The PDK used here is IHP SG13G2 with a modified .lib file: the timing, capacitance and power values were changed, while the .lef, .gds and wire RC files are unchanged. All results below are for the modified .lib, and differ from what the original PDK gives.

$ cat src/rtl/alu_exec_unit.sv
// Multi-cycle 8-bit ALU execution unit: accept, read operands, optional shift-add
// multiply, then a single write-back cycle that also updates the flags.
module alu_exec_unit (
    input  logic       clk,
    input  logic       reset,
    input  logic       instr_valid,
    output logic       instr_ready,
    input  logic [3:0] instr_opcode,
    input  logic [3:0] instr_rd,
    input  logic [3:0] instr_rs1,
    input  logic [3:0] instr_rs2,
    output logic [3:0] reg1_read_addr,
    output logic [3:0] reg2_read_addr,
    input  logic [7:0] reg1_read_data_in,
    input  logic [7:0] reg2_read_data_in,
    output logic [3:0] reg_write_address_out,
    output logic [7:0] reg_write_data_out,
    output logic       reg_write_enable,
    output logic       flag_zero,
    output logic       flag_carry,
    output logic       done,
    output logic       illegal
);

    typedef enum logic [1:0] {StIdle, StRead, StMul, StWb} state_e;

    state_e      state_q, state_d;
    logic [3:0]  op_q, rd_q, rs1_q, rs2_q;
    logic [7:0]  a_q, b_q;
    logic [15:0] prod_q, mcand_q;
    logic [7:0]  mplier_q;
    logic [2:0]  cnt_q;
    logic        zero_q, carry_q;

    logic [7:0]  res;
    logic        res_carry;
    logic        legal;
    logic [8:0]  sum;

    assign sum = {1'b0, a_q} + {1'b0, b_q};

    always_comb begin
        res       = 8'h00;
        res_carry = 1'b0;
        legal     = 1'b1;
        case (op_q)
            4'd0: begin
                res       = sum[7:0];
                res_carry = sum[8];
            end
            4'd1: begin
                res       = a_q - b_q;
                res_carry = (a_q < b_q);
            end
            4'd2: res = a_q & b_q;
            4'd3: res = a_q | b_q;
            4'd4: res = a_q ^ b_q;
            4'd5: res = a_q << b_q[2:0];
            4'd6: res = a_q >> b_q[2:0];
            4'd7: begin
                res       = prod_q[7:0];
                res_carry = |prod_q[15:8];
            end
            4'd8: res = a_q;
            default: legal = 1'b0;
        endcase
    end

    always_comb begin
        state_d = state_q;
        unique case (state_q)
            StIdle: if (instr_valid && instr_ready) state_d = StRead;
            StRead: state_d = (op_q == 4'd7) ? StMul : StWb;
            StMul:  if (cnt_q == 3'd7) state_d = StWb;
            StWb:   state_d = StIdle;
        endcase
    end

    always_comb begin
        instr_ready           = (state_q == StIdle) && !reset;
        reg1_read_addr        = 4'h0;
        reg2_read_addr        = 4'h0;
        reg_write_address_out = 4'h0;
        reg_write_data_out    = 8'h00;
        reg_write_enable      = 1'b0;
        done                  = 1'b0;
        illegal               = 1'b0;
        if (state_q == StRead) begin
            reg1_read_addr = rs1_q;
            reg2_read_addr = rs2_q;
        end
        if (state_q == StWb) begin
            reg_write_address_out = rd_q;
            reg_write_data_out    = res;
            reg_write_enable      = legal;
            done                  = 1'b1;
            illegal               = !legal;
        end
    end

    assign flag_zero  = zero_q;
    assign flag_carry = carry_q;

    always_ff @(posedge clk) begin
        if (reset) begin
            state_q  <= StIdle;
            op_q     <= 4'h0;
            rd_q     <= 4'h0;
            rs1_q    <= 4'h0;
            rs2_q    <= 4'h0;
            a_q      <= 8'h00;
            b_q      <= 8'h00;
            prod_q   <= 16'h0000;
            mcand_q  <= 16'h0000;
            mplier_q <= 8'h00;
            cnt_q    <= 3'd0;
            zero_q   <= 1'b0;
            carry_q  <= 1'b0;
        end else begin
            state_q <= state_d;
            case (state_q)
                StIdle: begin
                    if (instr_valid) begin
                        op_q  <= instr_opcode;
                        rd_q  <= instr_rd;
                        rs1_q <= instr_rs1;
                        rs2_q <= instr_rs2;
                    end
                end
                StRead: begin
                    a_q      <= reg1_read_data_in;
                    b_q      <= reg2_read_data_in;
                    mcand_q  <= {8'h00, reg1_read_data_in};
                    mplier_q <= reg2_read_data_in;
                    prod_q   <= 16'h0000;
                    cnt_q    <= 3'd0;
                end
                StMul: begin
                    // One multiplier bit per cycle, LSB first.
                    if (mplier_q[0]) prod_q <= prod_q + mcand_q;
                    mcand_q  <= mcand_q << 1;
                    mplier_q <= mplier_q >> 1;
                    cnt_q    <= cnt_q + 3'd1;
                end
                StWb: begin
                    if (legal) begin
                        zero_q  <= (res == 8'h00);
                        carry_q <= res_carry;
                    end
                end
            endcase
        end
    end

endmodule

$ cat config.mk
export PLATFORM = ihp-sg13g2
export DESIGN_NAME = alu_exec_unit
export DESIGN_NICKNAME = d
export VERILOG_FILES = /design/src/rtl/alu_exec_unit.sv
export SDC_FILE = /design/constraint.sdc
export NUM_CORES = 1
export LEC_CHECK = 0
export BUFFER_PORTS_ARGS = -buffer_cell sg13g2_buf_2
export CORE_UTILIZATION = 40
export CTS_CLUSTER_SIZE = 4
export DETAILED_ROUTE_END_ITERATION = 6
export LIB_FILES = /design/modified/sg13g2_stdcell_typ_1p20V_25C.lib
export PLACE_DENSITY = 0.58
export SLEW_MARGIN = 10
export SYNTH_ARGS = -nofsm -noshare
export SYNTH_HDL_FRONTEND = slang
export SYNTH_SLANG_ARGS = --single-unit
$ cat constraint.sdc
create_clock -name clk -period 2.55 [get_ports clk]
set_input_delay 0.3825 -clock clk [delete_from_list [all_inputs] [get_ports clk]]
set_output_delay 0.3825 -clock clk [all_outputs]
set_load 0.01 [all_outputs]
$ cat ihp-sg13g2_excerpts/config.mk
# Some lines of ihp-sg13g2/config.mk
# A value set with ?= is a default, which the design's own settings replace.
export DONT_USE_CELLS += \
sg13g2_lgcp_1 \
sg13g2_sighold \
sg13g2_slgcp_1 \
sg13g2_dfrbp_2
export IO_PLACER_V ?= Metal2
export IO_PLACER_H ?= Metal3
export MIN_ROUTING_LAYER    ?= Metal2
export MAX_ROUTING_LAYER    ?= Metal5
$ cat ihp-sg13g2_excerpts/tech.lef
# Some lines of ihp-sg13g2/lef/sg13g2_tech.lef
LAYER Metal2
  TYPE ROUTING ;
  DIRECTION VERTICAL ;
  PITCH 0.48 ;
  WIDTH 0.20 ;
END Metal2
LAYER Metal3
  TYPE ROUTING ;
  DIRECTION HORIZONTAL ;
  PITCH 0.42 ;
  WIDTH 0.20 ;
END Metal3
LAYER Metal4
  TYPE ROUTING ;
  DIRECTION VERTICAL ;
  PITCH 0.48 ;
  WIDTH 0.20 ;
END Metal4
LAYER Metal5
  TYPE ROUTING ;
  DIRECTION HORIZONTAL ;
  PITCH 0.42 ;
  WIDTH 0.20 ;
END Metal5
# Some lines of ihp-sg13g2/lef/sg13g2_stdcell.lef
SITE CoreSite
  CLASS CORE ;
  SIZE 0.48 BY 3.78 ;
END CoreSite
$ cat ihp-sg13g2_excerpts/setRC.tcl
# Some lines of ihp-sg13g2/setRC.tcl
# kohm/um and pF/um, for estimates until the routed wires are extracted.
set_layer_rc -layer Metal2 -resistance 2.53519E-03 -capacitance 1.69121E-04
set_layer_rc -layer Metal3 -resistance 1.54329E-03 -capacitance 1.82832E-04
set_layer_rc -layer Metal4 -resistance 6.31424E-04 -capacitance 1.66454E-04
set_layer_rc -layer Metal5 -resistance 6.84051E-04 -capacitance 8.57431E-05
set_wire_rc -signal -resistance 2.07259E-03 -capacitance 1.73072E-04
set_wire_rc -clock -resistance 2.48603E-03 -capacitance 1.44812E-04
$ cat ihp-sg13g2_excerpts/modified/cells.lib
/* modified .lib: these are not the original PDK's values */
/* Excerpt of the modified library that the flow read. Cells: for some kinds of gate, the type with
   the most instances after synthesis of the first run. It also covers part of the worst setup path
   after layout of the first run. Delay tables are given for some arcs of that path, cut to the rows
   and columns near its slews and loads. Of an arc's conditions, only those that set its delay on
   the path are kept. Further tables are examples, with their first few index points only. Other
   cells, attributes and tables are omitted. */
/* /design/modified/sg13g2_stdcell_typ_1p20V_25C.lib (modified) */
library (sg13g2_stdcell_typ_1p20V_25C) {
  delay_model : table_lookup;
  capacitive_load_unit (1,pf);
  leakage_power_unit : "1pW";
  time_unit : "1ns";
  voltage_unit : "1V";
  nom_voltage : 1.2;
  power_lut_template (POWER_7x7ds1) {
    variable_1 : input_transition_time;
    variable_2 : total_output_net_capacitance;
  }
  lu_table_template (TIMING_DELAY_7x7ds1) {
    variable_1 : input_net_transition;
    variable_2 : total_output_net_capacitance;
  }
  power_lut_template (passive_POWER_7x1ds1) {
    variable_1 : input_transition_time;
  }
  cell (sg13g2_a21oi_1) {
    area : 9.072;
    cell_leakage_power : 107.608;
    pin (Y) {
      direction : "output";
      function : "!((A1*A2)+B1)";
      internal_power () {
        related_pin : "B1";
        rise_power (POWER_7x7ds1) {
          index_1 ("0.0186, 0.0966");
          index_2 ("0.001, 0.0234, 0.039");
          values ( \
            "0.00156539, 0.00187772, 0.00184891", \
            "0.0015239, 0.00170401, 0.00173753" \
          );
        }
      }
    }
    pin (A1) {
      direction : "input";
      capacitance : 0.00256183;
      rise_capacitance : 0.00253803;
      fall_capacitance : 0.00258563;
    }
    pin (A2) {
      direction : "input";
      capacitance : 0.00259207;
      rise_capacitance : 0.00263145;
      fall_capacitance : 0.00255269;
    }
    pin (B1) {
      direction : "input";
      capacitance : 0.00244655;
      rise_capacitance : 0.00250648;
      fall_capacitance : 0.00238662;
    }
  }
  cell (sg13g2_a21oi_2) {
    area : 14.5152;
    pin (Y) {
      direction : "output";
      function : "!((A1*A2)+B1)";
      timing () {
        related_pin : "B1";
        timing_sense : negative_unate;
        timing_type : combinational;
        when : "(A1 * !A2)";
        cell_fall (TIMING_DELAY_7x7ds1) {
          index_1 ("0.0966, 0.174, 0.3294");
          index_2 ("0.001, 0.0468");
          values ( \
            "0.0623506, 0.189581", \
            "0.0786744, 0.243924", \
            "0.0984054, 0.3252" \
          );
        }
      }
    }
    pin (A1) {
      direction : "input";
      capacitance : 0.00494108;
      rise_capacitance : 0.00489439;
      fall_capacitance : 0.00498777;
    }
    pin (A2) {
      direction : "input";
      capacitance : 0.00516824;
      rise_capacitance : 0.00524566;
      fall_capacitance : 0.00509082;
    }
    pin (B1) {
      direction : "input";
      capacitance : 0.00479409;
      rise_capacitance : 0.0049144;
      fall_capacitance : 0.00467378;
    }
  }
  cell (sg13g2_and2_1) {
    area : 9.072;
    cell_leakage_power : 104.584;
    pin (X) {
      direction : "output";
      function : "(A*B)";
      timing () {
        related_pin : "A";
        timing_sense : positive_unate;
        timing_type : combinational;
        cell_rise (TIMING_DELAY_7x7ds1) {
          index_1 ("0.0186, 0.0966");
          index_2 ("0.001, 0.0234");
          values ( \
            "0.0848608, 0.172905", \
            "0.126064, 0.215354" \
          );
        }
      }
    }
    pin (A) {
      direction : "input";
      capacitance : 0.00183064;
      rise_capacitance : 0.00183195;
      fall_capacitance : 0.00182933;
    }
    pin (B) {
      direction : "input";
      capacitance : 0.00182601;
      rise_capacitance : 0.00186444;
      fall_capacitance : 0.00178757;
    }
  }
  cell (sg13g2_buf_1) {
    area : 7.2576;
    cell_leakage_power : 105.904;
    pin (X) {
      direction : "output";
      function : "A";
    }
    pin (A) {
      direction : "input";
      capacitance : 0.00212759;
      rise_capacitance : 0.00215517;
      fall_capacitance : 0.00210001;
    }
  }
  cell (sg13g2_buf_2) {
    area : 9.072;
    pin (X) {
      direction : "output";
      function : "A";
      timing () {
        related_pin : "A";
        timing_sense : positive_unate;
        timing_type : combinational;
        cell_rise (TIMING_DELAY_7x7ds1) {
          index_1 ("0.174, 0.3294");
          index_2 ("0.001, 0.0468, 0.078");
          values ( \
            "0.194259, 0.314208, 0.386451", \
            "0.252107, 0.379033, 0.4501" \
          );
        }
      }
    }
    pin (A) {
      direction : "input";
      capacitance : 0.0024621;
      rise_capacitance : 0.00250322;
      fall_capacitance : 0.00242099;
    }
  }
  cell (sg13g2_dfrbpq_1) {
    area : 48.9888;
    cell_leakage_power : 352.256;
    pin (Q) {
      direction : "output";
      function : "IQ";
    }
    pin (CLK) {
      direction : "input";
      capacitance : 0.00235423;
      rise_capacitance : 0.00252395;
      fall_capacitance : 0.00215622;
      internal_power () {
        rise_power (passive_POWER_7x1ds1) {
          index_1 ("0.0186, 0.0966, 0.174");
          values ( \
            "0.00684902, 0.00660951, 0.00662588" \
          );
        }
      }
    }
    pin (D) {
      direction : "input";
      capacitance : 0.00120668;
      rise_capacitance : 0.0011981;
      fall_capacitance : 0.00121526;
    }
    pin (RESET_B) {
      direction : "input";
      capacitance : 0.00432366;
      rise_capacitance : 0.0043321;
      fall_capacitance : 0.00431662;
    }
    ff (IQ,IQN) {
      clear : "RESET_B'";
      clocked_on : "CLK";
      next_state : "D";
    }
  }
  cell (sg13g2_dfrbpq_2) {
    area : 50.8032;
    pin (Q) {
      direction : "output";
      function : "IQ";
      timing () {
        related_pin : "CLK";
        timing_sense : non_unate;
        timing_type : rising_edge;
        cell_fall (TIMING_DELAY_7x7ds1) {
          index_1 ("0.0186, 0.0966");
          index_2 ("0.001, 0.0468, 0.078");
          values ( \
            "0.205159, 0.281878, 0.325", \
            "0.251379, 0.328009, 0.371178" \
          );
        }
      }
    }
    pin (CLK) {
      direction : "input";
      capacitance : 0.0023622;
      rise_capacitance : 0.00253221;
      fall_capacitance : 0.00216385;
    }
    pin (D) {
      direction : "input";
      capacitance : 0.00120979;
      rise_capacitance : 0.00120133;
      fall_capacitance : 0.00121825;
    }
    pin (RESET_B) {
      direction : "input";
      capacitance : 0.00436111;
      rise_capacitance : 0.00436992;
      fall_capacitance : 0.00435378;
    }
    ff (IQ,IQN) {
      clear : "RESET_B'";
      clocked_on : "CLK";
      next_state : "D";
    }
  }
  cell (sg13g2_inv_1) {
    area : 5.4432;
    cell_leakage_power : 40.9521;
    pin (Y) {
      direction : "output";
      function : "!(A)";
      timing () {
        related_pin : "A";
        timing_sense : negative_unate;
        timing_type : combinational;
        cell_rise (TIMING_DELAY_7x7ds1) {
          index_1 ("0.0186, 0.0966, 0.174");
          index_2 ("0.001, 0.0234");
          values ( \
            "0.0211816, 0.0874438", \
            "0.0410284, 0.1312", \
            "0.0509431, 0.165861" \
          );
        }
      }
    }
    pin (A) {
      direction : "input";
      capacitance : 0.0028101;
      rise_capacitance : 0.00286082;
      fall_capacitance : 0.0027594;
    }
  }
  cell (sg13g2_mux4_1) {
    area : 38.1024;
    cell_leakage_power : 339.432;
    pin (X) {
      direction : "output";
      function : "(A0*(!S0*!S1))+(A1*(S0*!S1))+(A2*(!S0*S1))+(A3*(S0*S1))";
      timing () {
        related_pin : "A0";
        timing_sense : positive_unate;
        timing_type : combinational;
        cell_rise (TIMING_DELAY_7x7ds1) {
          index_1 ("0.0186, 0.0966, 0.174");
          index_2 ("0.001, 0.0234");
          values ( \
            "0.207614, 0.327934", \
            "0.257373, 0.377897", \
            "0.298985, 0.42094" \
          );
        }
      }
    }
    pin (A0) {
      direction : "input";
      capacitance : 0.00214245;
      rise_capacitance : 0.00217593;
      fall_capacitance : 0.00210897;
    }
    pin (A1) {
      direction : "input";
      capacitance : 0.002125;
      rise_capacitance : 0.00215642;
      fall_capacitance : 0.00209358;
    }
    pin (A2) {
      direction : "input";
      capacitance : 0.00214141;
      rise_capacitance : 0.00217356;
      fall_capacitance : 0.00210926;
    }
    pin (A3) {
      direction : "input";
      capacitance : 0.00218896;
      rise_capacitance : 0.00222021;
      fall_capacitance : 0.00215771;
    }
    pin (S0) {
      direction : "input";
      capacitance : 0.00635156;
      rise_capacitance : 0.00756961;
      fall_capacitance : 0.00513351;
    }
    pin (S1) {
      direction : "input";
      capacitance : 0.0038639;
      rise_capacitance : 0.00390644;
      fall_capacitance : 0.00382136;
    }
  }
  cell (sg13g2_nand2_1) {
    area : 7.2576;
    cell_leakage_power : 78.8082;
    pin (Y) {
      direction : "output";
      function : "!(A*B)";
      internal_power () {
        related_pin : "B";
        rise_power (POWER_7x7ds1) {
          index_1 ("0.0186, 0.0966");
          index_2 ("0.001, 0.0234");
          values ( \
            "0.00105498, 0.00113478", \
            "0.000972477, 0.00106115" \
          );
        }
      }
    }
    pin (A) {
      direction : "input";
      capacitance : 0.00207787;
      rise_capacitance : 0.0021079;
      fall_capacitance : 0.00204784;
    }
    pin (B) {
      direction : "input";
      capacitance : 0.00214425;
      rise_capacitance : 0.00222914;
      fall_capacitance : 0.00205934;
    }
  }
  cell (sg13g2_nand2_2) {
    area : 10.8864;
    pin (Y) {
      direction : "output";
      function : "!(A*B)";
      timing () {
        related_pin : "A";
        timing_sense : negative_unate;
        timing_type : combinational;
        cell_fall (TIMING_DELAY_7x7ds1) {
          index_1 ("0.0186, 0.0966");
          index_2 ("0.001, 0.0468");
          values ( \
            "0.0285918, 0.132342", \
            "0.0501241, 0.174982" \
          );
        }
      }
    }
    pin (A) {
      direction : "input";
      capacitance : 0.00402597;
      rise_capacitance : 0.00409264;
      fall_capacitance : 0.0039593;
    }
    pin (B) {
      direction : "input";
      capacitance : 0.00411345;
      rise_capacitance : 0.00428566;
      fall_capacitance : 0.00394124;
    }
  }
  cell (sg13g2_nor2_1) {
    area : 7.2576;
    cell_leakage_power : 55.5587;
    pin (Y) {
      direction : "output";
      function : "!(A+B)";
    }
    pin (A) {
      direction : "input";
      capacitance : 0.00294946;
      rise_capacitance : 0.00292181;
      fall_capacitance : 0.0029771;
    }
    pin (B) {
      direction : "input";
      capacitance : 0.00283149;
      rise_capacitance : 0.00290299;
      fall_capacitance : 0.00275998;
    }
  }
  cell (sg13g2_nor2_2) {
    area : 10.8864;
    pin (Y) {
      direction : "output";
      function : "!(A+B)";
      timing () {
        related_pin : "B";
        timing_sense : negative_unate;
        timing_type : combinational;
        cell_fall (TIMING_DELAY_7x7ds1) {
          index_1 ("0.0186, 0.0966");
          index_2 ("0.001, 0.0234");
          values ( \
            "0.0304259, 0.07332", \
            "0.0594953, 0.134057" \
          );
        }
      }
    }
    pin (A) {
      direction : "input";
      capacitance : 0.00562922;
      rise_capacitance : 0.00558487;
      fall_capacitance : 0.00567357;
    }
    pin (B) {
      direction : "input";
      capacitance : 0.00543619;
      rise_capacitance : 0.00557859;
      fall_capacitance : 0.00529378;
    }
  }
  cell (sg13g2_o21ai_1) {
    area : 9.072;
    cell_leakage_power : 110.177;
    pin (Y) {
      direction : "output";
      function : "!((A1+A2)*B1)";
      timing () {
        related_pin : "A2";
        timing_sense : negative_unate;
        timing_type : combinational;
        cell_fall (TIMING_DELAY_7x7ds1) {
          index_1 ("0.0966, 0.174, 0.3294");
          index_2 ("0.001, 0.0234, 0.039");
          values ( \
            "0.0932227, 0.251424, 0.348298", \
            "0.112154, 0.294501, 0.395967", \
            "0.13455, 0.363871, 0.477554" \
          );
        }
      }
    }
    pin (A1) {
      direction : "input";
      capacitance : 0.00337155;
      rise_capacitance : 0.00346418;
      fall_capacitance : 0.00327892;
    }
    pin (A2) {
      direction : "input";
      capacitance : 0.0033406;
      rise_capacitance : 0.00352754;
      fall_capacitance : 0.00315366;
    }
    pin (B1) {
      direction : "input";
      capacitance : 0.00320963;
      rise_capacitance : 0.00329962;
      fall_capacitance : 0.00311964;
    }
  }
  cell (sg13g2_or2_1) {
    area : 9.072;
    cell_leakage_power : 86.1713;
    pin (X) {
      direction : "output";
      function : "(A+B)";
      timing () {
        related_pin : "A";
        timing_sense : positive_unate;
        timing_type : combinational;
        cell_rise (TIMING_DELAY_7x7ds1) {
          index_1 ("0.0186, 0.0966, 0.174");
          index_2 ("0.001, 0.0234, 0.039");
          values ( \
            "0.0665127, 0.144362, 0.195613", \
            "0.110366, 0.188833, 0.240147", \
            "0.138646, 0.21814, 0.269405" \
          );
        }
      }
    }
    pin (A) {
      direction : "input";
      capacitance : 0.00180219;
      rise_capacitance : 0.00179529;
      fall_capacitance : 0.00180908;
    }
    pin (B) {
      direction : "input";
      capacitance : 0.0016769;
      rise_capacitance : 0.00171474;
      fall_capacitance : 0.00163905;
    }
  }
  cell (sg13g2_tiehi) {
    area : 7.2576;
    cell_leakage_power : 45.2916;
    pin (L_HI) {
      direction : "output";
      function : "1";
    }
  }
  cell (sg13g2_xnor2_1) {
    area : 14.5152;
    cell_leakage_power : 231.773;
    pin (Y) {
      direction : "output";
      function : "!(A^B)";
    }
    pin (A) {
      direction : "input";
      capacitance : 0.00522826;
      rise_capacitance : 0.00525913;
      fall_capacitance : 0.0051974;
    }
    pin (B) {
      direction : "input";
      capacitance : 0.00473213;
      rise_capacitance : 0.00475194;
      fall_capacitance : 0.00471232;
    }
  }
  cell (sg13g2_xor2_1) {
    area : 14.5152;
    pin (X) {
      direction : "output";
      function : "(A^B)";
      timing () {
        related_pin : "B";
        timing_sense : positive_unate;
        timing_type : combinational;
        when : "!A";
        cell_fall (TIMING_DELAY_7x7ds1) {
          index_1 ("0.0966, 0.174");
          index_2 ("0.001, 0.0234, 0.039");
          values ( \
            "0.103204, 0.160571, 0.193224", \
            "0.122758, 0.181569, 0.214613" \
          );
        }
      }
    }
    pin (A) {
      direction : "input";
      capacitance : 0.0053431;
      rise_capacitance : 0.00540669;
      fall_capacitance : 0.0052795;
    }
    pin (B) {
      direction : "input";
      capacitance : 0.00477612;
      rise_capacitance : 0.0048516;
      fall_capacitance : 0.00470064;
    }
  }
}
The following results are with the modified .lib, not the original.
### Word-level counts from Yosys, hierarchy flattened

Cells that the tools add are included.

| operators by class | value |
|---|---|
| $add $sub $neg | 4 |
| $lt $le $gt $ge | 1 |
| equal/unequal tests | 15 |
| shift operators | 2 |
| muxes and demuxes | 19 |
| bitwise gates (word level) | 3 |
| reduce and logical (&&, ||, !) cells | 14 |

Operator list:

| kind | number |
|---|---|
| $pmux 8 s9 | 1 |
| $pmux 16 s2 | 2 |
| $add 16x16->16 | 1 |
| $eq 4x3->1 const B | 4 |
| $mux 16 | 1 |
| $pmux 8 s2 | 1 |
| $mux 4 | 3 |
| $add 8x8->9 | 1 |
| $reduce_or 9->1 | 1 |
| $and 8x8->8 | 1 |
| $eq 4x2->1 const B | 2 |
| $logic_not 8->1 | 1 |
| $lt 8x8->1 | 1 |
| $mux 8 | 1 |
| $or 8x8->8 | 1 |
| $pmux 2 s4 | 1 |
| $reduce_and 2->1 | 4 |
| $reduce_or 8->1 | 1 |
| $shl 8x3->8 | 1 |
| $shr 8x3->8 | 1 |
| $sub 8x8->8 | 1 |
| $xor 8x8->8 | 1 |
| $ne 2x2->1 const B | 3 |
| $pmux 3 s2 | 1 |
| 14 further kinds | 22 |

| word-level totals | value |
|---|---|
| bits in registers | 79 |
| output and inout bits | 26 |

### Depth between registers and ports, before layout

Gate-level depths: netlist of the first run.

| logic depth | value |
|---|---|
| word-level depth | 5 |
| depth in mapped cells | 13 |
| gate-level depth less buffers | 11 |

### Least setup slack after synthesis of the first run

No wires, ideal clock.

| path | value |
|---|---|
| kind | register to output |
| from | register b_q[0] |
| to | output port reg_write_data_out[7] |
| arrival time | 2.330 ns |
| path slack | -0.162 ns |
| stages on the path, launching flop included | 13 |
| path buffers | 1 |
| cells stage by stage | dfrbpq_1 buf_16 nor2b_1 a21o_1 a21oi_2 o21ai_1 a21o_1 a221oi_1 nor2_2 mux2_1 a21oi_1 o21ai_1 and2_1 |

| between the ends | value |
|---|---|
| word-level cells in the longest chain between the ends | 3 |
| elaborated cells on any way between the ends | 6 |
| those cells by class | add/sub (2); shift (2); mux (2) |

Ends and longest elaborated chain:

| item | line | source |
|---|---|---|
| start, declared | 29 | `logic [7:0] a_q, b_q;` |
| start signal, assigned | 132 | `b_q <= reg2_read_data_in;` |
| $sub 8x8->8, or another cell as far along | 52 | `res = a_q - b_q;` |
| $pmux 8 s9 * | 46 | `case (op_q)` |
| $mux 8 * | 92 | `if (state_q == StWb) begin` |
| end, declared | 17 | `output logic [7:0] reg_write_data_out,` |

Mark *: on every way between the ends. The rest lies on a longest branch, timed or not.

### Worst setup path after layout of the first run

| path | value |
|---|---|
| from | register a_q[1] |
| to | output port reg_write_data_out[5] |

| between the ends | value |
|---|---|
| word-level cells in the longest chain between the ends | 3 |
| elaborated cells on any way between the ends | 6 |
| those cells by class | add/sub (2); shift (2); mux (2) |

Ends and longest elaborated chain:

| item | line | source |
|---|---|---|
| start, declared | 29 |  |
| start signal, assigned | 131 | `a_q <= reg1_read_data_in;` |
| $sub 8x8->8, or another cell as far along | 52 |  |
| $pmux 8 s9 * | 46 |  |
| $mux 8 * | 92 |  |

Marked as above.

### The excerpt's cells in the synthesized netlist of the first run

Instances and area:

| cell | number | area of all instances (um^2) |
|---|---|---|
| nand2_1 | 136 | 987.0 |
| a21oi_1 | 86 | 780.2 |
| nor2_1 | 81 | 587.9 |
| dfrbpq_1 | 79 | 3870.1 |
| buf_1 | 70 | 508.0 |
| o21ai_1 | 69 | 626.0 |
| inv_1 | 36 | 196.0 |
| and2_1 | 27 | 244.9 |
| xnor2_1 | 16 | 232.2 |
| mux4_1 | 8 | 304.8 |
| xor2_1 | 8 | 116.1 |
| buf_2 | 6 | 54.4 |
| or2_1 | 6 | 54.4 |
| nor2_2 | 3 | 32.7 |
| a21oi_2 | 1 | 14.5 |
| tiehi | 1 | 7.3 |
| other types (22) | 188 | 2264.4 |
| total | 821 | 10881.0 |

### Worst setup path after layout of the first run, arc by arc

Extracted parasitics: loads include the wires, and delays are computed at the effective capacitance, not at the whole load.

| start of the path | value |
|---|---|
| kind | register to output |
| clock arrival at the launching flip-flop | 0.5156 ns |

Arc by arc:

| cell | timing arc | edges | wire delay to the input (ns) | input transition (ns) | output load (pF) | cell delay (ns) |
|---|---|---|---|---|---|---|
| dfrbpq_2 | CLK to Q | rise to fall | 0.0000 | 0.0526 | 0.0247 | 0.2649 |
| a22oi_1 | B1 to Y | fall to rise | 0.0003 | 0.0619 | 0.0117 | 0.2190 |
| o21ai_1 | A2 to Y | rise to fall | 0.0001 | 0.2133 | 0.0032 | 0.1373 |
| a21o_2 | A2 to X | fall to fall | 0.0000 | 0.0790 | 0.0141 | 0.2728 |
| o21ai_1 | A2 to Y | fall to rise | 0.0002 | 0.0725 | 0.0097 | 0.2114 |
| buf_2 | A to X | rise to rise | 0.0001 | 0.2029 | 0.0096 | 0.2278 |
| nand2_2 | A to Y | rise to fall | 0.0002 | 0.0634 | 0.0096 | 0.0627 |
| a21oi_2 | A2 to Y | fall to rise | 0.0001 | 0.0480 | 0.0076 | 0.1280 |
| a21oi_2 | B1 to Y | rise to fall | 0.0001 | 0.1242 | 0.0080 | 0.0896 |
| xor2_1 | B to X | fall to fall | 0.0001 | 0.1023 | 0.0052 | 0.1155 |
| a221oi_1 | B2 to Y | fall to rise | 0.0000 | 0.0596 | 0.0079 | 0.2913 |
| buf_2 | A to X | rise to rise | 0.0001 | 0.2584 | 0.0175 | 0.2700 |
| nor2_2 | B to Y | rise to fall | 0.0003 | 0.0882 | 0.0035 | 0.0642 |
| buf_2 | A to X | fall to fall | 0.0000 | 0.0527 | 0.0131 | 0.1538 |

| end of the path | value |
|---|---|
| arrival time | 3.0257 ns |
| required time | 2.1675 ns |
| path slack | -0.8582 ns |

The following results are with the modified .lib, not the original.
==> run_results.csv, run 1 <==
group,metric,value,unit
timing,worst_hold_slack,116,ps
pwr,vdd_drop_max,8.18,mV
timing,slew_viol_final,0,
clock_tree,clk_pin_slew,50,ps
detailed_routing,drtIter0Drc,277,
cells_and_area,fin_util,0.508,
cells_and_area,final_area,0.0136,mm^2
floorplan,start_util,0.407,
cells_and_area,multiInputGateArea,0.00618,mm^2
clock_tree,root_buffer,"buf_8",
cells_and_area,fill_cells,1640,
worst_setup_path,worstSetupStartpointType,"flop",
floorplan,core-area,0.0268,mm^2
cells_and_area,area_growth,25.0,%
detailed_routing,routed_wl,24900,um
timing,hold_violations,0,
worst_setup_path,crit_type,"reg2out",
cells_and_area,drive_above_1_share,0.152,
place,dp.cells,1012,
worst_setup_path,crit_top_cell,"buf_2",
worst_setup_path,critPathCaptureType,"output pin",
clock_tree,h-tree-depth,4,
worst_setup_path,cp.arrival,3030,ps
hold_path,worstHoldPathType,"in2reg",
synth,ys.flop_type,"dfrbpq_1",
detailed_routing,num_vias,6136,
floorplan,tap_cells,0,
cells_and_area,seq_area,0.00389,mm^2
place,io_buffers,60,
worst_setup_path,critPathTopFamily,"compound AO/OA/AOI/OAI gates",
worst_setup_path,max_stage_delay,290,ps
clock_tree,cts.sinks,79,
worst_setup_path,crit_fanout,6,
detailed_routing,antenna_left,0,
detailed_routing,post_drt_wl_per_cell,23.4,um
floorplan,num_rows,43,
timing,rsz0062_at_grt,"yes",
synth,synth_area_leader_cell,"dfrbpq_1",
detailed_routing,dr.pass1.iters,4,
place,detailed_place.area,0.0123,mm^2
detailed_routing,drcViolationCount,0,
global_route,grt_max_degree,17,
detailed_routing,wl_metal3,10900,um
worst_setup_path,crit_buf_inv,3,
detailed_routing,dr_wl_metal4,989,um
timing,period_share,1.34,
detailed_routing,viasPerCell,5.78,
synth,synth.area.top_cells,"dfrbpq_1 (36%), nand2_1 (9.1%), a21oi_1 (7.2%)",
timing,setup_viol,10,
detailed_routing,wirelength_metal2,12900,um
floorplan,io_pins,61,
global_route,grt_use_total,0.0836,
timing,fanout_violations,1,
synth,synthCells,821,
synth,yosys_warnings,1,
timing,max_slew_margin,0.789,
floorplan,fp.dieH,200,um
run_status,violations,"fanout limit, setup timing",
clock_tree,ctsHoldBuffers,0,
global_route,grt_pass1_wl,39000,um
run_status,status,"finished with violations",
timing,period_needed,3410,ps
floorplan,die_area,0.0400,mm^2
cells_and_area,nets,1084,
synth,avgSynthCellArea,13.3,um^2
synth,ys_top_cells_by_count,"nand2_1 (136), a21oi_1 (86), nor2_1 (81), dfrbpq_1 (79), buf_1 (70)",
global_route,gr-total-overflow,0,
pwr,p_per_area,216,mW/mm^2
pwr,cellLeakagePower,700,nW
worst_setup_path,path_cells,"a22oi_1 -> o21ai_1 -> a21o_2 -> o21ai_1 -> buf_2 -> nand2_2 -> a21oi_2 -> a21oi_2 -> xor2_1 -> a221oi_1 -> buf_2 -> nor2_2 -> buf_2",
timing,fin_ws,-858,ps
place,routabilityCongestion,0.522,
place,dp_hpwl,19700,um
clock_tree,clk_latency,520,ps
cells_and_area,antenna_cells,0,
timing,worst_pin_slew,529,ps
synth,yosysMostFrequentCell,"nand2_1",
synth,seq_area_frac_synth,0.356,
clock_tree,cts_tree,"built",
clock_tree,cts.path.max_buffers,2,
timing,fin_worst_skew,10.3,ps
pwr,power,2.94,mW
synth,synth_area,0.0109,mm^2
cells_and_area,fin_cells,1062,
timing,fmax,0.293,GHz
synth,ys_types,38,
run,drv_cap,0,
global_route,antenna_found_initial,0,
worst_setup_path,crit_slowest_cell,"a221oi_1",
floorplan,die_w,200,um
worst_setup_path,required,2170,ps
global_route,first_global_vias,6201,
clock_tree,cts_buffers,17,
synth,ys_seq_elements,79,
synth,yosysTopAreaCellShare,0.356,
cells by family (layout without fill, tap and decap cells):
family | Yosys count | after routing | synth area share
muxes | 15 | 15 | 0.0397
buffers and inverters | 122 | 285 | 0.0900
other | 1 | 79 | 0.000667
xor gates and xnor gates | 24 | 24 | 0.0320
and+or+nand+nor | 342 | 342 | 0.261
AOI/OAI and AO/OA | 238 | 238 | 0.221
DFF | 79 | 79 | 0.356
metal layers:
| layer | track usage | up-vias | part of all wire |
|---|---|---|---|
| Metal1 | - | 3263 | - |
| Metal2 | 0.204 | 2718 | 0.52 |
| Metal3 | 0.135 | 149 | 0.44 |
| Metal4 | 0.00188 | 6 | 0.040 |
| Metal5 | 0 | - | 0.0035 |
where the power goes:
group	switching [mW]	internal, mW
Combinational	0.299	0.185
Sequential	0.0405	1.08
Clock	0.391	0.936
registers in the layout (all words and copies together) (netlist names):
register and cells:
op_q 4, prod_q 16, a_q 8, mcand_q 16
mplier_q 8, flag_carry 1, state_q 2, rs1_q 4
cnt_q 3, b_q 8, flag_zero 1, rd_q 4
rs2_q 4
worst paths after layout:
check,end,cells after the start,startpoint,slack (ps)
setup reg to reg,flag_carry,14,b_q[0],-390
setup / recovery,reg_write_data_out[5],13,a_q[1],-860
hold / removal,rs2_q[1],3,instr_rs2[1],120
hold reg to reg,rs2_q[0],2,rs2_q[0],380
worst register-to-register path, stage delays in order, from the launching register on:
cell,delay (ps)
dfrbpq_2,240
nor2b_2,160
a21o_1,250
a21oi_2,170
o21ai_1,220
a21o_1,290
a221oi_1,110
nor2_2,230
buf_1,190
buf_1,120
buf_1,130
o21ai_1,100
a22oi_1,170
o21ai_1,120
a221oi_1,210
cell type report:
cell class	instances	area share
clock buffer	32	0.0632
inverter	36	0.0144
multi-input combinational	619	0.455
sequential	79	0.286
tie	79	0.0422
timing repair buffer	217	0.140
cell usage in the layout, fill, tap and decap left out, types with 10 or more instances in the layout:
cell      Yosys  layout
nor2b_1      15      12
inv_1        36      36
buf_8         5      12
nor3_1       20      19
nand2_1     136     132
nor2_1       81      76
nand2b_1     10      10
buf_2         6      83
a22oi_1      47      47
tiehi         1      79
buf_1        70     138
buf_16        1      16
a21oi_2       1      14
a21o_1       18      18
a21oi_1      86      73
and2_1       27      25
o21ai_1      69      69
a221oi_1     16      16
xnor2_1      16      16
dfrbpq_1     79      70
nand3_1      11      11
through the flow:
stage / setup WS, ps / setup TNS [ps]
global route: -1080 / -7930
CTS: -818 / -5440
floorplan: -85.8 / -85.8
detailed placement: -344 / -2110
global placement: -257 / -1510
finish: -858 / -5370
repair_timing:
action / 4_1_cts / 5_1_grt
setup endpoints to repair: 11 / 26
resized for setup: 38 / 30
endpoints found under the hold margin: 0 / 0
pin swaps: 26 / 34
setup buffers: 19 / 11
(Power assumes the default switching activity.)
==> inputs of run 2 (changes only) <==
- BUFFER_PORTS_ARGS: -buffer_cell sg13g2_buf_2 -> -buffer_cell sg13g2_buf_4
- PLACE_DENSITY: 0.58 -> 0.56
- clock period: 2.55 -> 4.41 ns (I/O delays scaled with it)
The following results are with the modified .lib, not the original.
==> run 2 against run 1 <==
Against the previous run:
- the run ends with fanout limit unresolved
- worst setup slack improved by 1100 ps
- critical path depth did not move
- global-route usage down 0.13 points
- critical path type unchanged
- largest cell class unchanged
==> run_results.csv, run 2 (synthesis gave the netlist of run 1 again) <==
group,metric,value,unit
detailed_routing,routed_wl,24300,um
clock_tree,clk_pin_slew,50,ps
place,io_buffers,60,
global_route,antenna_found_initial,0,
detailed_routing,antenna_left,0,
pwr,p_per_area,127,mW/mm^2
timing,fmax,0.242,GHz
worst_setup_path,crit_buf_inv,2,
clock_tree,cts.sinks,79,
worst_setup_path,critPathCaptureType,"output pin",
cells_and_area,mostFrequentLayoutCell,"nand2_1",
floorplan,die_area,0.0400,mm^2
timing,tns,0,ps
timing,rsz0062_at_grt,"no",
timing,worst_pin_slew,612,ps
worst_setup_path,cp.arrival,3470,ps
run_status,status,"finished with violations",
worst_setup_path,worstSetupStartpointType,"flop",
timing,hold_violations,0,
timing,slew_viol_final,0,
timing,setup_viol,0,
timing,period_needed,4130,ps
pwr,vdd_drop_max,4.29,mV
worst_setup_path,crit_type,"reg2out",
worst_setup_path,crit_fanout,8,
floorplan,die_w,200,um
hold_path,worstHoldPathType,"reg2reg",
global_route,grt_max_degree,17,
cells_and_area,drive_above_1_share,0.0938,
worst_setup_path,path_cells,"buf_1 -> nor2b_1 -> a21o_1 -> a21oi_2 -> o21ai_1 -> a21o_1 -> a221oi_1 -> nor2_2 -> mux2_1 -> a21oi_1 -> o21ai_1 -> and2_1 -> buf_4",
timing,fin_worst_skew,4.11,ps
clock_tree,ctsHoldBuffers,0,
floorplan,start_util,0.407,
floorplan,fp.dieH,200,um
timing,fanout_violations,1,
detailed_routing,drtIter0Drc,364,
pwr,power,1.62,mW
worst_setup_path,crit_slowest_cell,"mux2_1",
place,routabilityCongestion,0.544,
cells_and_area,area_growth,17.5,%
clock_tree,root_buffer,"buf_8",
clock_tree,cts_buffers,17,
clock_tree,clk_latency,510,ps
pwr,cellLeakagePower,740,nW
run_status,violations,"fanout limit",
detailed_routing,viasPerCell,6.23,
clock_tree,ctsResizeCount,0,
worst_setup_path,critPathTopFamily,"compound AO/OA/AOI/OAI gates",
global_route,first_global_vias,5756,
worst_setup_path,required,3750,ps
clock_tree,cts_tree,"built",
cells_and_area,antenna_cells,0,
global_route,gr-total-overflow,0,
clock_tree,cts.path.max_buffers,2,
detailed_routing,drcViolationCount,0,
cells_and_area,nets,995,
worst_setup_path,max_stage_delay,310,ps
floorplan,num_rows,43,
floorplan,tap_cells,0,
timing,period_share,0.937,
cells_and_area,fill_cells,1627,
cells_and_area,seq_area,0.00387,mm^2
run,drv_cap,0,
clock_tree,postCtsSetupBuffers,0,
detailed_routing,post_drt_wl_per_cell,25.3,um
global_route,grt_pass1_wl,38100,um
cells_and_area,final_cell_mix,"nand2_1 (136), a21oi_1 (86), nor2_1 (81)",
timing,max_slew_margin,0.756,
detailed_routing,dr.pass1.iters,4,
cells_and_area,reg_top3,"mcand_q (16), prod_q (16)",
floorplan,io_pins,61,
clock_tree,h-tree-depth,4,
cells_and_area,multiInputGateArea,0.00603,mm^2
place,dp_hpwl,19600,um
floorplan,core-area,0.0268,mm^2
detailed_routing,num_vias,5977,
global_route,grt_use_total,0.0823,
==> run 2: changes by cell type in the layout (fill, tap and decap cells not counted), sizes merged <==
cell	delta
buf	-103
==> run 2: layout make-up <==
class                           count  share of cell area
Clock buffer                       18              0.0593
Inverter                           36              0.0153
Sequential cell                    79               0.303
Timing Repair Buffer              128               0.107
Multi-Input combinational cell    619               0.471
Tie cell                           79              0.0448
==> run 2: final timing paths <==
kind	startpoint	to	slack (ps)	cells after the start
setup / recovery	b_q[0]	reg_write_data_out[7]	280	13
hold reg to reg	rs1_q[3]	rs1_q[3]	380	2
hold / removal	rs1_q[3]	rs1_q[3]	380	2
setup reg to reg	op_q[0]	flag_zero	1150	11
==> run 2: metrics by stage <==
stage	cells	util	worst slack, ps	instance area [um^2]	hold WS, ps
2_1_floorplan	899	-	1420	11400	349
3_3_place_gp	941	0.450	935	12000	361
3_5_place_dp	941	0.450	862	12000	370
4_1_cts	959	0.478	275	12800	364
5_1_grt	959	0.478	9.39	12800	353
6_report	959	0.478	277	12800	380
==> run 2: worst min-delay path, stage by stage (launching register included) <==
cell	delay [ps]
dfrbpq_1	220
nand2_1	30
a21oi_1	80
==> run 2: report_power, final <==
part	switching [mW]	internal [mW]	total, mW
combinational	0.159	0.0849	0.244
clock	0.220	0.509	0.729
sequential	0.0243	0.626	0.651
total	0.403	1.22	1.62
==> run 2: layer usage <==
layer   share of wire  wire length, um  global-route usage  vias up
Metal5              0                0                   0        -
Metal4          0.032              782                   0        0
Metal3           0.45            11000               0.132      162
Metal2           0.52            12500               0.204     2733
Metal1              -                -                   -     3082
==> inputs of run 3 (changes only) <==
- clock period: 4.41 -> 5.3 ns (I/O delays scaled with it)
The following results are with the modified .lib, not the original.
==> run 3 against run 2 <==
Against the previous run:
- the run still ends with fanout limit unresolved
- via count fell by 0.57%
- critical path depth did not move
- flip-flop and latch count did not move
- clock-buffer cell count did not move
- design area barely moved
- clock skew rose by 5.4 ps
- final cell count rose by 0.10%
- sequential share of layout area barely moved
- sequential power fell by 17%
- worst setup slack improved by 480 ps
- clock power fell by 17%
- non-clock buffer count rose by 1
- critical path type unchanged
==> run_results.csv, run 3 (synthesis gave the netlist of run 1 again) <==
group,metric,value,unit
worst_setup_path,max_stage_delay,400,ps
place,routabilityCongestion,0.545,
detailed_routing,routed_wl,24100,um
global_route,grt_use_metal3,0.131,
detailed_routing,num_vias,5943,
timing,rsz0062_at_grt,"no",
timing,fmax,0.220,GHz
run_status,violations,"fanout limit",
cells_and_area,fin_util,0.478,
pwr,p_per_area,105,mW/mm^2
timing,tns,0,ps
detailed_routing,dr.pass1.iters,5,
run,drv_cap,0,
cells_and_area,reg_top3,"mcand_q (16), prod_q (16)",
pwr,cellLeakagePower,734,nW
clock_tree,cts.sinks,79,
floorplan,die_w,200,um
clock_tree,cts_tree,"built",
floorplan,start_util,0.407,
global_route,grt_pass1_wl,37800,um
clock_tree,h-tree-depth,4,
detailed_routing,drtIter0Drc,465,
timing,max_slew_margin,0.727,
detailed_routing,antenna_left,0,
floorplan,fp.dieH,200,um
worst_setup_path,required,4510,ps
timing,setup_viol,0,
clock_tree,clk_pin_slew,50,ps
cells_and_area,mostFrequentLayoutCell,"nand2_1",
floorplan,io_pins,61,
global_route,grt_use_total,0.0818,
clock_tree,root_buffer,"buf_8",
cells_and_area,antenna_cells,0,
clock_tree,postCtsSetupBuffers,0,
worst_setup_path,crit_fanout,8,
cells_and_area,final_cell_mix,"nand2_1 (136), a21oi_1 (86), nor2_1 (81)",
pwr,power,1.35,mW
place,io_buffers,60,
clock_tree,cts_buffers,17,
hold_path,worstHoldPathType,"reg2reg",
floorplan,num_rows,43,
worst_setup_path,crit_slowest_cell,"dfrbpq_1",
clock_tree,clk_latency,520,ps
global_route,grt_use_metal2,0.203,
global_route,gr-total-overflow,0,
timing,fanout_violations,1,
detailed_routing,viasPerCell,6.19,
detailed_routing,drcViolationCount,0,
worst_setup_path,worstSetupStartpointType,"flop",
pwr,vdd_drop_max,2.18,mV
clock_tree,cts.path.max_buffers,2,
floorplan,core-area,0.0268,mm^2
worst_setup_path,cp.arrival,3750,ps
cells_and_area,area_growth,17.6,%
global_route,use_metal4,0.000443,
timing,period_needed,4540,ps
detailed_routing,post_drt_wl_per_cell,25.1,um
run_status,status,"finished with violations",
global_route,first_global_vias,5829,
timing,slew_viol_final,0,
global_route,busiest_layer,"Metal2",
cells_and_area,drive_above_1_share,0.0917,
timing,hold_violations,0,
worst_setup_path,crit_type,"reg2out",
cells_and_area,nets,996,
worst_setup_path,path_cells,"buf_1 -> nor2b_1 -> a21o_1 -> a21oi_2 -> o21ai_1 -> a21o_1 -> a221oi_1 -> nor2_2 -> mux2_1 -> a21oi_1 -> o21ai_1 -> and2_1 -> buf_4",
place,dp_hpwl,19400,um
global_route,grt_max_degree,17,
floorplan,die_area,0.0400,mm^2
floorplan,tap_cells,0,
clock_tree,ctsHoldBuffers,0,
worst_setup_path,critPathCaptureType,"output pin",
global_route,antenna_found_initial,0,
timing,worst_pin_slew,685,ps
clock_tree,ctsResizeCount,0,
timing,period_share,0.857,
timing,fin_worst_skew,9.54,ps
worst_setup_path,r2r_slack,1990,ps
## run 3: cell count changes in the layout (fill, tap and decap cells not counted)
cell,previous run,this run
buf_2,3,1
buf_1,66,69
## run 3: cell type report
class | instances | area [um^2]
inverter | 36 | 196
clock buffer | 18 | 758
tie | 79 | 573
fill | 1654 | 14000
multi-input combinational | 619 | 6030
timing repair buffer | 129 | 1370
sequential | 79 | 3870
## run 3: metrics by stage
stage / cells / area (um^2) / hold WS [ps] / worst slack (ps)
after floorplan: 899 / 11400 / 349 / 2180
after global placement: 942 / 12000 / 361 / 1480
after detailed placement: 942 / 12000 / 367 / 1370
after CTS: 960 / 12800 / 385 / 776
after global routing: 960 / 12800 / 399 / 454
final: 960 / 12800 / 379 / 759
## run 3: critical path, delay by kind of cell (launching register included)
kind            cells  cell delay (ps)
compound gates      7             1410
flops               1              400
simple gates        3              650
buf+inv             2              480
mux                 1              320
## run 3: path summary, 6_finish.rpt
kind              depth (start not counted)     start                     to
hold / removal                            2  rs1_q[3]               rs1_q[3]
hold reg to reg                           2  rs1_q[3]               rs1_q[3]
setup reg to reg                         12    b_q[0]              flag_zero
setup / recovery                         13    b_q[0]  reg_write_data_out[7]
## run 3: power breakdown
group / internal, mW / switching, mW / total [mW]
Clock: 0.424 / 0.178 / 0.603
Combinational: 0.0705 / 0.131 / 0.201
Sequential: 0.521 / 0.0210 / 0.542
Total: 1.02 / 0.330 / 1.35
## run 3: per-layer routing
layer | routed length (um) | share of wire
Metal2 | 12700 | 0.53
Metal3 | 10700 | 0.44
Metal4 | 719 | 0.030
Metal5 | 23 | 0.00095
